<file path="src/rtl/cpu_ctrl_pkg.sv">
// Shared definitions for the multi-cycle CPU control unit: opcodes, FSM state
// encodings, ALU function codes, the control-word layout and the ALU-class
// opcode decoder used by both the next-state logic and the output decode.
package cpu_ctrl_pkg;

  // Opcode field IR[31:26]
  localparam logic [5:0] OP_ADD   = 6'b000000;
  localparam logic [5:0] OP_SUB   = 6'b000001;
  localparam logic [5:0] OP_ADDIU = 6'b000010;
  localparam logic [5:0] OP_AND   = 6'b010000;
  localparam logic [5:0] OP_ANDI  = 6'b010001;
  localparam logic [5:0] OP_ORI   = 6'b010010;
  localparam logic [5:0] OP_SLL   = 6'b011000;
  localparam logic [5:0] OP_SLTI  = 6'b100111;
  localparam logic [5:0] OP_SW    = 6'b110000;
  localparam logic [5:0] OP_LW    = 6'b110001;
  localparam logic [5:0] OP_BEQ   = 6'b110100;
  localparam logic [5:0] OP_BNE   = 6'b110101;
  localparam logic [5:0] OP_J     = 6'b111000;
  localparam logic [5:0] OP_JR    = 6'b111001;
  localparam logic [5:0] OP_JAL   = 6'b111010;
  localparam logic [5:0] OP_HALT  = 6'b111111;

  // FSM state encodings (visible on the State debug port)
  typedef enum logic [3:0] {
    S_IF     = 4'b0000,
    S_ID     = 4'b0001,
    S_EXE_LS = 4'b0010,
    S_MEM    = 4'b0011,
    S_WB_LD  = 4'b0100,
    S_EXE_BR = 4'b0101,
    S_EXE_AL = 4'b0110,
    S_WB_AL  = 4'b0111,
    S_HALT   = 4'b1000
  } state_t;

  // ALU function codes
  localparam logic [2:0] ALU_ADD = 3'b000;
  localparam logic [2:0] ALU_SUB = 3'b001;
  localparam logic [2:0] ALU_AND = 3'b010;
  localparam logic [2:0] ALU_OR  = 3'b011;
  localparam logic [2:0] ALU_SLL = 3'b100;
  localparam logic [2:0] ALU_SLT = 3'b101;

  // PC source and destination-register selects
  localparam logic [1:0] PC_NEXT   = 2'b00;
  localparam logic [1:0] PC_BRANCH = 2'b01;
  localparam logic [1:0] PC_JR     = 2'b10;
  localparam logic [1:0] PC_JUMP   = 2'b11;
  localparam logic [1:0] RD_RA     = 2'b00;
  localparam logic [1:0] RD_RT     = 2'b01;
  localparam logic [1:0] RD_RD     = 2'b10;

  // Full set of datapath controls produced each cycle
  typedef struct packed {
    logic       pc_wre;
    logic       ir_wre;
    logic       reg_wre;
    logic       ins_mem_rw;
    logic       m_rd;
    logic       m_wr;
    logic       alu_src_a;
    logic       alu_src_b;
    logic       db_data_src;
    logic       wr_reg_d_src;
    logic       ext_sel;
    logic [1:0] pc_src;
    logic [1:0] reg_dst;
    logic [2:0] alu_op;
  } ctrl_word_t;

  localparam int CTRL_W = $bits(ctrl_word_t);

  // Datapath setup for the register/immediate ALU instruction class
  typedef struct packed {
    logic       valid;
    logic [2:0] alu_op;
    logic       src_a;
    logic       src_b;
    logic       ext;
    logic [1:0] reg_dst;
  } alu_decode_t;

  // Classify an opcode as an ALU instruction and return its datapath setup.
  // Logical immediates zero-extend; arithmetic immediates sign-extend.
  function automatic alu_decode_t alu_decode(input logic [5:0] op);
    alu_decode_t d;
    case (op)
      OP_ADD:   d = '{1'b1, ALU_ADD, 1'b0, 1'b0, 1'b0, RD_RD};
      OP_SUB:   d = '{1'b1, ALU_SUB, 1'b0, 1'b0, 1'b0, RD_RD};
      OP_ADDIU: d = '{1'b1, ALU_ADD, 1'b0, 1'b1, 1'b1, RD_RT};
      OP_AND:   d = '{1'b1, ALU_AND, 1'b0, 1'b0, 1'b0, RD_RD};
      OP_ANDI:  d = '{1'b1, ALU_AND, 1'b0, 1'b1, 1'b0, RD_RT};
      OP_ORI:   d = '{1'b1, ALU_OR,  1'b0, 1'b1, 1'b0, RD_RT};
      OP_SLL:   d = '{1'b1, ALU_SLL, 1'b1, 1'b0, 1'b0, RD_RD};
      OP_SLTI:  d = '{1'b1, ALU_SLT, 1'b0, 1'b1, 1'b1, RD_RT};
      default:  d = '0;
    endcase
    return d;
  endfunction

endpackage

</file>
<file path="src/rtl/multicycle_ctrl_fsm_decode.sv">
// ctrl_decode: combinational mapping of {state, opcode, Zero} to the datapath
// control word. Build option MEM_WAIT_EN adds the MemReady input so that a
// store only writes the PC on the cycle the memory accepts it.
module ctrl_decode
  import cpu_ctrl_pkg::*;
(
  input  logic [3:0]        state_i,
  input  logic [5:0]        opcode_i,
  input  logic              zero_i,
`ifdef MEM_WAIT_EN
  input  logic              mem_ready_i,
`endif
  output logic [CTRL_W-1:0] ctrl_o
);

  ctrl_word_t  ctrl_s;
  alu_decode_t alu_s;
  logic        br_taken_s;
  logic        sw_pc_wre_s;

  assign alu_s      = alu_decode(opcode_i);
  assign br_taken_s = ((opcode_i == OP_BEQ) &&  zero_i) ||
                      ((opcode_i == OP_BNE) && !zero_i);
`ifdef MEM_WAIT_EN
  assign sw_pc_wre_s = mem_ready_i;
`else
  assign sw_pc_wre_s = 1'b1;
`endif
  assign ctrl_o = ctrl_s;

  // Moore decode of the current state; only branch PCSrc looks at Zero
  always_comb begin
    ctrl_s = '0;
    case (state_i)
      S_IF: begin
        ctrl_s.ir_wre     = 1'b1;
        ctrl_s.ins_mem_rw = 1'b1;
      end
      S_ID: begin
        case (opcode_i)
          OP_J: begin
            ctrl_s.pc_wre = 1'b1;
            ctrl_s.pc_src = PC_JUMP;
          end
          OP_JAL: begin
            ctrl_s.pc_wre       = 1'b1;
            ctrl_s.pc_src       = PC_JUMP;
            ctrl_s.reg_wre      = 1'b1;
            ctrl_s.reg_dst      = RD_RA;
            ctrl_s.wr_reg_d_src = 1'b0;
          end
          OP_JR: begin
            ctrl_s.pc_wre = 1'b1;
            ctrl_s.pc_src = PC_JR;
          end
          OP_HALT, OP_BEQ, OP_BNE, OP_LW, OP_SW: begin
            ctrl_s.pc_wre = 1'b0;
          end
          default: begin
            // ALU instructions continue; anything unrecognised retires as a NOP
            ctrl_s.pc_wre = !alu_s.valid;
          end
        endcase
      end
      S_EXE_AL, S_WB_AL: begin
        ctrl_s.alu_op    = alu_s.alu_op;
        ctrl_s.alu_src_a = alu_s.src_a;
        ctrl_s.alu_src_b = alu_s.src_b;
        ctrl_s.ext_sel   = alu_s.ext;
        if (state_i == S_WB_AL) begin
          ctrl_s.reg_wre      = 1'b1;
          ctrl_s.pc_wre       = 1'b1;
          ctrl_s.wr_reg_d_src = 1'b1;
          ctrl_s.reg_dst      = alu_s.reg_dst;
        end else begin
          ctrl_s.reg_wre = 1'b0;
        end
      end
      S_EXE_BR: begin
        ctrl_s.alu_op  = ALU_SUB;
        ctrl_s.ext_sel = 1'b1;
        ctrl_s.pc_wre  = 1'b1;
        ctrl_s.pc_src  = br_taken_s ? PC_BRANCH : PC_NEXT;
      end
      S_EXE_LS, S_MEM: begin
        // address computation is held stable through the memory access
        ctrl_s.alu_src_b = 1'b1;
        ctrl_s.ext_sel   = 1'b1;
        ctrl_s.alu_op    = ALU_ADD;
        if (state_i == S_MEM) begin
          if (opcode_i == OP_SW) begin
            ctrl_s.m_wr   = 1'b1;
            ctrl_s.pc_wre = sw_pc_wre_s;
          end else begin
            ctrl_s.m_rd = 1'b1;
          end
        end else begin
          ctrl_s.m_rd = 1'b0;
        end
      end
      S_WB_LD: begin
        ctrl_s.db_data_src  = 1'b1;
        ctrl_s.wr_reg_d_src = 1'b1;
        ctrl_s.reg_dst      = RD_RT;
        ctrl_s.reg_wre      = 1'b1;
        ctrl_s.pc_wre       = 1'b1;
      end
      S_HALT: begin
        ctrl_s = '0;
      end
      default: begin
        ctrl_s = '0;
      end
    endcase
  end

endmodule

</file>
<file path="src/rtl/multicycle_ctrl_fsm.sv">
// multicycle_ctrl_fsm: instruction sequencer for the multi-cycle CPU
// (IF/ID/EXE/MEM/WB). Holds the state register and next-state logic; all
// datapath controls come from ctrl_decode. Optional build macro MEM_WAIT_EN
// makes sMEM wait for MemReady; without it MemReady is ignored.
module multicycle_ctrl_fsm
  import cpu_ctrl_pkg::*;
#(
  parameter int STATE_W  = 4,
  parameter int OPCODE_W = 6
) (
  input  logic                CLK,
  input  logic                Reset,
  input  logic [OPCODE_W-1:0] Opcode,
  input  logic                Zero,
  input  logic                MemReady,
  output logic                PCWre,
  output logic                IRWre,
  output logic                RegWre,
  output logic                InsMemRW,
  output logic                mRD,
  output logic                mWR,
  output logic                ALUSrcA,
  output logic                ALUSrcB,
  output logic                DBDataSrc,
  output logic                WrRegDSrc,
  output logic                ExtSel,
  output logic [1:0]          PCSrc,
  output logic [1:0]          RegDst,
  output logic [2:0]          ALUOp,
  output logic [STATE_W-1:0]  State
);

  state_t      state_q;
  state_t      state_d;
  logic [5:0]  opcode_s;
  alu_decode_t alu_s;
  ctrl_word_t  ctrl_s;

  assign opcode_s = 6'(Opcode);
  assign alu_s    = alu_decode(opcode_s);

`ifndef MEM_WAIT_EN
  logic mem_ready_unused_s;
  assign mem_ready_unused_s = MemReady;
`endif

  ctrl_decode u_decode (
    .state_i     (state_q),
    .opcode_i    (opcode_s),
    .zero_i      (Zero),
`ifdef MEM_WAIT_EN
    .mem_ready_i (MemReady),
`endif
    .ctrl_o      (ctrl_s)
  );

  // Next-state selection from current state and opcode
  always_comb begin
    state_d = state_q;
    case (state_q)
      S_IF: state_d = S_ID;
      S_ID: begin
        if (alu_s.valid) begin
          state_d = S_EXE_AL;
        end else begin
          case (opcode_s)
            OP_J, OP_JAL, OP_JR: state_d = S_IF;
            OP_HALT:             state_d = S_HALT;
            OP_BEQ, OP_BNE:      state_d = S_EXE_BR;
            OP_LW, OP_SW:        state_d = S_EXE_LS;
            default:             state_d = S_IF;
          endcase
        end
      end
      S_EXE_AL: state_d = S_WB_AL;
      S_WB_AL:  state_d = S_IF;
      S_EXE_BR: state_d = S_IF;
      S_EXE_LS: state_d = S_MEM;
      S_MEM: begin
`ifdef MEM_WAIT_EN
        if (!MemReady) begin
          state_d = S_MEM;
        end else if (opcode_s == OP_SW) begin
          state_d = S_IF;
        end else begin
          state_d = S_WB_LD;
        end
`else
        if (opcode_s == OP_SW) begin
          state_d = S_IF;
        end else begin
          state_d = S_WB_LD;
        end
`endif
      end
      S_WB_LD: state_d = S_IF;
      S_HALT:  state_d = S_HALT;
      default: state_d = S_IF;
    endcase
  end

  // State register; active-low reset wins over every other input
  always_ff @(posedge CLK) begin
    if (!Reset) begin
      state_q <= S_IF;
    end else begin
      state_q <= state_d;
    end
  end

  assign PCWre     = ctrl_s.pc_wre;
  assign IRWre     = ctrl_s.ir_wre;
  assign RegWre    = ctrl_s.reg_wre;
  assign InsMemRW  = ctrl_s.ins_mem_rw;
  assign mRD       = ctrl_s.m_rd;
  assign mWR       = ctrl_s.m_wr;
  assign ALUSrcA   = ctrl_s.alu_src_a;
  assign ALUSrcB   = ctrl_s.alu_src_b;
  assign DBDataSrc = ctrl_s.db_data_src;
  assign WrRegDSrc = ctrl_s.wr_reg_d_src;
  assign ExtSel    = ctrl_s.ext_sel;
  assign PCSrc     = ctrl_s.pc_src;
  assign RegDst    = ctrl_s.reg_dst;
  assign ALUOp     = ctrl_s.alu_op;
  assign State     = STATE_W'(state_q);

endmodule

</file>
<file path="config.mk">
export PLATFORM = ihp-sg13g2
export DESIGN_NAME = multicycle_ctrl_fsm
export DESIGN_NICKNAME = d
export VERILOG_FILES = /design/src/rtl/cpu_ctrl_pkg.sv /design/src/rtl/multicycle_ctrl_fsm_decode.sv /design/src/rtl/multicycle_ctrl_fsm.sv
export SDC_FILE = /design/constraint.sdc
export NUM_CORES = 1
export LEC_CHECK = 0
export ABC_AREA = 1
export BUFFER_PORTS_ARGS = -buffer_cell sg13g2_buf_2
export CORE_AREA = 20 20 83 86
export CTS_CLUSTER_SIZE = 6
export DETAILED_ROUTE_END_ITERATION = 10
export DIE_AREA = 0 0 103 106
export SLEW_MARGIN = 20
export SYNTH_ARGS = -nofsm -noshare
export SYNTH_HDL_FRONTEND = slang
export SYNTH_SLANG_ARGS = --single-unit
</file>
<file path="constraint.sdc">
create_clock -name CLK -period 1 [get_ports CLK]
set_clock_uncertainty 0.2 [all_clocks]
set_input_delay 0.05 -clock CLK [delete_from_list [all_inputs] [get_ports CLK]]
set_output_delay 0.05 -clock CLK [all_outputs]
set_load 0.01 [all_outputs]
</file>
==> results of run 1 <==
==> metal layers <==
layer   track usage  up-vias  routed length, um
Metal5            0        -                  0
Metal4            0        0                187
Metal3       0.0560       33               1320
Metal2        0.145      434               2420
Metal1            -      538                  -
==> synth_stat cells <==
| master | number |
|---|---|
| nand3_1 | 13 |
| inv_1 | 17 |
| nor4_2 | 1 |
| buf_1 | 1 |
| a21o_1 | 1 |
| nor2_1 | 17 |
| tiehi | 1 |
| a21oi_1 | 5 |
| nor2b_1 | 2 |
| nand2_1 | 16 |
| nor2_2 | 6 |
| nor3_1 | 4 |
| nand2_2 | 3 |
| and3_1 | 1 |
| nand3b_1 | 2 |
| inv_4 | 1 |
| o21ai_1 | 6 |
| xor2_1 | 1 |
| and2_1 | 1 |
| dfrbpq_1 | 4 |
| nor4_1 | 2 |
==> area by class of cell <==
type                       count  share of cell area
inverter                      18              0.0585
tie                            4              0.0140
multi-input combinational     81               0.402
sequential                     4              0.0977
clock buffer                   3              0.0131
timing repair buffer          96               0.414
==> placed cells by master, fill, tap and decap left out <==
cell type      count
nor2_2            14
dfrbpq_2           4
inv_2              4
buf_8              5
nand2_2            8
and2_1             1
dlygate4sd3_1      1
nor3_2             4
buf_2             40
nand3b_1           2
inv_1             11
a21oi_2            4
nor2_1             9
buf_4              1
a21oi_1            1
tiehi              4
a21o_1             1
nor4_2             2
nand3_1           13
nor2b_1            2
and3_1             1
buf_1             52
xor2_1             1
nor4_1             1
nand2_1           11
o21ai_1            6
inv_4              3
==> critical path, stage by stage, from the launching register on <==
cell and delay [ns]:
dfrbpq_2 0.22, nor4_2 0.15, and3_1 0.17, nand2_2 0.06, o21ai_1 0.09, buf_2 0.11
==> metrics by stage <==
stage / hold WS (ns) / worst slack (ns)
2_1_floorplan: -0.0666 / -0.0347
3_3_place_gp: 0.0719 / -0.0609
3_5_place_dp: 0.0777 / -0.0885
4_1_cts: 0.0243 / -0.160
5_1_grt: 0.0549 / -0.242
6_report: 0.0285 / -0.180
==> worst min path at each step <==
| stage | startpoint | end | slack (ns) | cells after the start |
|---|---|---|---|---|
| 4_1_cts | Opcode[4] | State[3]$_SDFF_PN0_ | 0.02 | 5 |
| 3_5_place_dp | Reset | State[2]$_SDFF_PN0_ | 0.08 | 3 |
| 5_1_grt | Opcode[4] | State[3]$_SDFF_PN0_ | 0.05 | 5 |
| 3_3_place_gp | Reset | State[2]$_SDFF_PN0_ | 0.07 | 3 |
| 6_report | Opcode[4] | State[3]$_SDFF_PN0_ | 0.03 | 5 |
| 2_1_floorplan | Opcode[0] | mWR | -0.07 | 1 |
==> power breakdown <==
part           internal, mW  total, mW  switching, mW
Sequential            0.230      0.238        0.00850
Combinational         0.131      0.260          0.128
Clock                0.0584     0.0954         0.0369
Total                 0.420      0.594          0.174
==> cells by family (layout without fill, tap and decap cells) <==
logic type	Yosys count	in the layout
DFF	4	4
xor gates and xnor gates	1	1
buffers and inverters	19	117
other	1	4
AOI/OAI and AO/OA	12	12
and+or+nand+nor	68	68
==> timing repair <==
| action | 4_1_cts | 5_1_grt |
|---|---|---|
| gates resized for setup | 23 | 18 |
| setup buffers | 16 | 8 |
| endpoints found under the hold margin | 4 | 0 |
| pin swaps | 11 | 11 |
| hold buffers | 1 | 0 |
| endpoints found under the setup margin | 22 | 22 |
==> flow_summary.yaml, run 1 <==
worst_setup_path:
  critPathLaunch: "State[1]$_SDFF_PN0_"
  crit_fanout: 7
  timing.rr.start: "State[1]$_SDFF_PN0_"
  arrival_ns: 0.93
  worstSetupPathType: "reg2out"
  endpoint: "RegWre"
  r2r-end: "State[2]$_SDFF_PN0_"
  critPathLaunchType: "flop"
  end_kind: "output port"
  required_ns: 0.75
  rrSetupSlack_ns: -0.12
  reg2reg_depth: 6
placed_design:
  hpwl_um: 2850
  gp_congestion: 0.509
  dp_cells: 182
  place.port_buffers: 30
  place_area_mm2: 0.00169
die:
  die_h_um: 106
  row_count: 16
  start_util: 0.276
  dieArea_mm2: 0.0109
  io_pins: 32
  nWellTaps: 0
  core_area_mm2: 0.00377
  die-width_um: 103
clocking:
  ctsHtreeMaxLevel: 1
  insertion_delay_ns: 0.13
  clkSinkCount: 4
  cts_tree: "done"
  cts_root_buf: "buf_2"
  numCtsBuffers: 3
  clockBufferDepth: 2
  clk_pin_slew_ns: 0.03
min_path:
  hp-class: "in2reg"
logic_synthesis:
  synth_seq_cells: 4
  synth_comb_area_leader: "simple AND/OR/NAND/NOR gates"
  syn_area_mm2: 0.00104
  netlist.area_leader.share: 0.188
  synth_compound_area_frac: 0.108
  yosysTopAreaCell: "dfrbpq_1"
  yosys-top-cells-area: "dfrbpq_1 (19%), nor2_1 (12%), nand3_1 (11%), nand2_1 (11%), inv_1 (8.9%)"
  yosysWarnings: 1
  synthMuxAreaShare: 0
  synth_xor_area_frac: 0.0139
  synth_simple_gate_area_share: 0.577
  synth_cell_types: 21
  avgSynthCellArea_um2: 9.92
  synthCells: 105
  synth_seq_area_share: 0.188
global_routing:
  grt_first_pass_wirelength_um: 5800
  grt_start_max_net_pins: 8
  grt-ovfl-total: 0
  grt_pass1_vias: 950
  antenna_found_initial: 0
  track_usage: 0.0468
layout:
  multiInputGateArea_um2: 836
  layout-drive-gt1-share: 0.432
  final_core_util: 0.551
  largest_reg_flops: 4
  diodes: 0
  ff_latch_area_um2: 203
  fillCellCount: 230
  area_delta_synth_final_pct: 99.7
  nNetsFinal: 218
  final_cells: 206
  fin_area_mm2: 0.00208
timing:
  max_freq_mhz: 847
  finalSetupViolations: 22
  worst_slew_pin_slew_ns: 0.205
  min_period_ns: 1.18
  fin_ws_ns: -0.180
  relSlewSlack: 0.918
  drv_fanout: 0
  final_hold_viol_count: 0
  rsz0062_at_grt: "yes"
  maxSlewViolCount: 0
  tns_ns: -3.04
  min_period_over_period: 1.18
power:
  ir_worst_vdd_uv: 10400
  finalPower_mw: 0.594
  p_leak_nw: 119
  p_per_area_mw_per_mm2: 285
detailed_routing:
  vias: 1005
  via_per_inst: 4.88
  route.detailed.drc: 0
  drt_pass1_iterations: 4
  routed_wl_um: 3930
  drt_iter0_markers: 65
  drt-wirelength-per-cell_um: 19.1
  final_antenna_net_count: 0
outcome:
  status: "finished with violations"
  violations: "setup timing"
flow_run:
  cap_violations: 0
No activity file was read; power rests on OpenSTA's default activity.
==> run 2, diff against run 1 <==
SKIP_CTS_REPAIR_TIMING = 1   (was not set)
TNS_END_PERCENT = 50   (was not set)
==> run 2 against run 1 <==
The flow still finishes with violations (setup timing). Global-route usage is 0.50 points lower. Via count is 12% lower. Final area decreased by 12%. Die area stayed put. Wire length decreased by 14%. Critical path depth is 3 higher. Worst hold slack barely moved. First-iteration DRC count fell by 40%. Utilization fell by 6.8 points. Sequential power is 2% lower. Critical path type unchanged. Critical endpoint is now ALUOp[0].
==> flow_summary.yaml, run 2 (synthesized netlist as in run 1, its figures left out) <==
detailed_routing:
  vias: 885
  drt_pass1_iterations: 4
  final_antenna_net_count: 0
  via_per_inst: 4.63
  routed_wl_um: 3370
  route.detailed.drc: 0
  drt-wirelength-per-cell_um: 17.6
  drt_iter0_markers: 39
timing:
  max_freq_mhz: 827
  rsz0062_at_grt: "yes"
  fin_ws_ns: -0.209
  min_period_ns: 1.21
  drv_fanout: 0
  final_hold_viol_count: 0
  min_period_over_period: 1.21
  tns_ns: -3.40
  worst_slew_pin_slew_ns: 0.191
  timing.hold.ws_ns: 0.0288
  relSlewSlack: 0.924
  finalSetupViolations: 22
  maxSlewViolCount: 0
global_routing:
  grt_first_pass_wirelength_um: 5140
  grt_pass1_vias: 834
  track_usage: 0.0418
  grt-ovfl-total: 0
  antenna_found_initial: 0
  grt_start_max_net_pins: 8
die:
  io_pins: 32
  nWellTaps: 0
  die-width_um: 103
  core_area_mm2: 0.00377
  row_count: 16
  die_h_um: 106
  start_util: 0.276
  dieArea_mm2: 0.0109
layout:
  diodes: 0
  final_core_util: 0.483
  layout-drive-gt1-share: 0.346
  final_common_cell: "buf_1"
  area_delta_synth_final_pct: 75.1
  largest_reg_flops: 4
  fillCellCount: 251
  fin_area_mm2: 0.00182
  final_cell_mix: "buf_1 (45), buf_2 (37), nor2_1 (14), nand3_1 (13), nand2_1 (13)"
  final_cells: 191
  nNetsFinal: 202
placed_design:
  dpl_worst_slack_ns: -0.0890
  dp_cells: 183
  hpwl_um: 2940
  gp_congestion: 0.510
  place_area_mm2: 0.00169
  place.port_buffers: 30
worst_setup_path:
  critPathLaunchType: "flop"
  crit_fanout: 3
  slowest_delay_ns: 0.21
  end_kind: "output port"
  cp_top_family: "buffers and inverters"
  cp_num_buf_inv: 5
  timing.rr.start: "State[0]$_SDFF_PN0_"
  path_cells: "inv_4 -> nor2_2 -> inv_2 -> buf_8 -> nor2_2 -> buf_2 -> a21o_1 -> buf_2"
  slowest_stage: "dfrbpq_2"
  arrival_ns: 0.96
  critPathLaunch: "State[2]$_SDFF_PN0_"
  required_ns: 0.75
  worstSetupPathType: "reg2out"
clocking:
  numCtsBuffers: 3
  insertion_delay_ns: 0.14
  clockBufferDepth: 2
  clkSinkCount: 4
  clk_pin_slew_ns: 0.04
  cts_root_buf: "buf_2"
  ctsHtreeMaxLevel: 1
  cts_tree: "done"
outcome:
  violations: "setup timing"
  status: "finished with violations"
power:
  power_frac_seq: 0.427
  ir_worst_vdd_uv: 3170
  internal_power_mw: 0.387
  finalPower_mw: 0.549
  p_leak_nw: 131
  p_sw_frac: 0.296
  p_sw_mw: 0.162
  pwr-share-clk: 0.213
  p_per_area_mw_per_mm2: 301
  combPwrFrac: 0.360
min_path:
  hp-class: "in2reg"
  min_from: "Opcode[4]"
flow_run:
  cap_violations: 0
-- run 2: cell types whose count changed in the layout (fill, tap and decap cells not counted), moves of 2 or more --
cell	change
a21oi_1	+4
nor2_1	+5
nor3_1	+2
a21oi_2	-4
buf_1	-7
buf_8	-4
buf_2	-3
nand2_2	-2
nand2_1	+2
nor3_2	-2
nor2_2	-5
-- run 2: worst register-to-register path: cells and delay by family (launching register included) --
family | cells | stage delay, ns
simple gates | 3 | 0.30
flops | 1 | 0.20
buf+inv | 2 | 0.16
compound gates | 1 | 0.10
-- run 2: power groups by stage --
stage,registers [mW],logic [mW],clock network (mW)
after floorplan,0.240,0.0781,0
after global placement,0.235,0.179,0
after detailed placement,0.236,0.183,0
after CTS,0.234,0.183,0.118
after global routing,0.235,0.219,0.128
final,0.234,0.198,0.117
-- run 2: worst paths after layout --
check,to,slack (ns),cells past startpoint
worst max-delay path,ALUOp[0],-0.21,8
worst min-delay path,State[3]$_SDFF_PN0_,0.03,5
worst max register to register,State[3]$_SDFF_PN0_,-0.10,6
worst min register to register,State[3]$_SDFF_PN0_,0.27,3
-- run 2: per-layer routing --
metal / global-route usage / routed length [um] / up-vias
Metal3: 0.0510 / 1170 / 6
Metal2: 0.128 / 2160 / 371
Metal4: 0 / 43 / 0
Metal1: - / - / 508
Metal5: 0 / 0 / -
-- run 2: area by class of cell --
type                    instances  area, um^2  area share
clock buffers                   4        34.5      0.0189
tie cells                       4        29.0      0.0159
multi-input cells              81         775       0.425
inverters                      18         116      0.0637
flip-flops and latches          4         201       0.110
repair buffers                 80         668       0.366
==> run 3, diff against run 2 <==
BUFFER_PORTS_ARGS = not set   (was -buffer_cell sg13g2_buf_2)
DONT_BUFFER_PORTS = 1   (was not set)
clock period = 1.4 ns   (was 1 ns; I/O delays follow)
==> run 3 against run 2 <==
The run now ends clean. Clock-buffer cell count down 1. Clock power fell by 39%. Sequential cell count unchanged. Power fell by 39%. Register-to-register slack improved by 0.31 ns. Wire length fell by 12%. Worst hold slack worse by 0.022 ns.
==> flow_summary.yaml, run 3 (synthesized netlist as in run 1, its figures left out) <==
flow_run:
  cap_violations: 0
detailed_routing:
  vias: 702
  drt_pass1_iterations: 4
  drt_iter0_markers: 46
  route.detailed.drc: 0
  via_per_inst: 5.66
  drt-wirelength-per-cell_um: 23.9
  routed_wl_um: 2960
  final_antenna_net_count: 0
placed_design:
  hpwl_um: 2470
  place.port_buffers: 0
  gp_congestion: 0.510
  dpl_worst_slack_ns: 0.143
layout:
  area_delta_synth_final_pct: 22.0
  nNetsFinal: 136
  final_core_util: 0.337
  final_cell_mix: "nor2_1 (17), inv_1 (17), nand2_1 (16), nand3_1 (13), buf_1 (8)"
  largest_reg_flops: 4
  diodes: 0
  layout-drive-gt1-share: 0.161
power:
  p_sw_mw: 0.0936
  internal_power_mw: 0.240
  ir_worst_vdd_uv: 873
  p_leak_nw: 160
  pwr-share-clk: 0.212
  combPwrFrac: 0.281
  power_frac_seq: 0.507
  p_sw_frac: 0.280
  p_per_area_mw_per_mm2: 263
die:
  dieArea_mm2: 0.0109
  row_count: 16
  nWellTaps: 0
  core_area_mm2: 0.00377
  start_util: 0.276
  die-width_um: 103
  die_h_um: 106
  io_pins: 32
global_routing:
  grt_pass1_vias: 615
  grt_start_max_net_pins: 8
  grt_first_pass_wirelength_um: 4250
  antenna_found_initial: 0
  track_usage: 0.0366
  grt-ovfl-total: 0
timing:
  max_freq_mhz: 752
  worst_slew_pin_slew_ns: 0.215
  tns_ns: 0
  timing.hold.ws_ns: 0.00699
  relSlewSlack: 0.914
  min_period_over_period: 0.950
  maxSlewViolCount: 0
  drv_fanout: 0
  fin_ws_ns: 0.0699
  finalSetupViolations: 0
  min_period_ns: 1.33
  final_hold_viol_count: 0
min_path:
  hold_depth: 5
  hp-class: "in2reg"
  min_from: "Opcode[3]"
  hold_end: "State[0]$_SDFF_PN0_"
worst_setup_path:
  reg2reg_depth: 7
  crit_fanout: 7
  rrSetupSlack_ns: 0.21
  worstSetupPathType: "reg2out"
  timing.rr.start: "State[0]$_SDFF_PN0_"
  required_ns: 1.13
  end_kind: "output port"
  critPathLaunchType: "flop"
  arrival_ns: 1.06
  r2r-end: "State[2]$_SDFF_PN0_"
clocking:
  clk_pin_slew_ns: 0.03
  clockBufferDepth: 2
  numCtsBuffers: 3
  cts_root_buf: "buf_2"
  ctsHtreeMaxLevel: 1
  insertion_delay_ns: 0.14
  clkSinkCount: 4
  cts_tree: "done"
outcome:
  status: "completed"
## run 3: cell count changes in the layout (fill, tap and decap cells not counted)
cell | previous run | this run
nand2_2 | 6 | 3
inv_4 | 2 | 1
buf_1 | 45 | 8
buf_8 | 1 | 0
nor2_2 | 9 | 6
nor2_1 | 14 | 17
inv_1 | 12 | 17
nand2_1 | 13 | 16
dlygate4sd3_1 | 1 | 6
buf_2 | 37 | 3
inv_2 | 4 | 0
## run 3: critical path: stages (launching register included)
cell      delay, ns
dfrbpq_2       0.20
inv_4          0.05
nor4_2         0.20
and3_1         0.20
nand2_2        0.06
o21ai_1        0.20
## run 3: power by group through the flow
stage                     registers (mW)  logic, mW  clock network, mW
after floorplan                    0.170     0.0546                  0
after global placement             0.169     0.0727                  0
after detailed placement           0.169     0.0753                  0
after CTS                          0.167     0.0757             0.0733
after global routing               0.170      0.103             0.0828
final                              0.169     0.0938             0.0708
## run 3: routing by layer
layer / global-route usage / share of wire / wire length, um
Metal2: 0.105 / 0.59 / 1760
Metal3: 0.0500 / 0.38 / 1140
Metal4: 0 / 0.023 / 68
Metal5: 0 / 0 / 0
## run 3: worst max-delay path by stage
stage,from,end,slack [ns],cells past startpoint
floorplan,State[3]$_SDFF_PN0_,PCWre,0.30,5
global placement,State[1]$_SDFF_PN0_,RegWre,0.18,4
detailed placement,State[1]$_SDFF_PN0_,RegWre,0.14,4
CTS,State[1]$_SDFF_PN0_,RegWre,-0.02,4
global route,State[0]$_SDFF_PN0_,RegWre,-0.006,5
finish,State[0]$_SDFF_PN0_,RegWre,0.07,5
## run 3: area by class of cell
type,instances,area (um^2)
Inverter,18,103
Sequential cell,4,201
Multi-Input combinational cell,81,753
Fill cell,266,2500
Timing Repair Buffer,14,156
Clock buffer,3,27.2
Tie cell,4,29.0
## run 3: metrics by stage
stage / cells / power, mW / instance area [um^2]
after floorplan: 108 / 0.225 / 1060
after global placement: 112 / 0.242 / 1090
after detailed placement: 112 / 0.244 / 1090
after CTS: 115 / 0.316 / 1120
after global routing: 124 / 0.355 / 1270
final: 124 / 0.334 / 1270
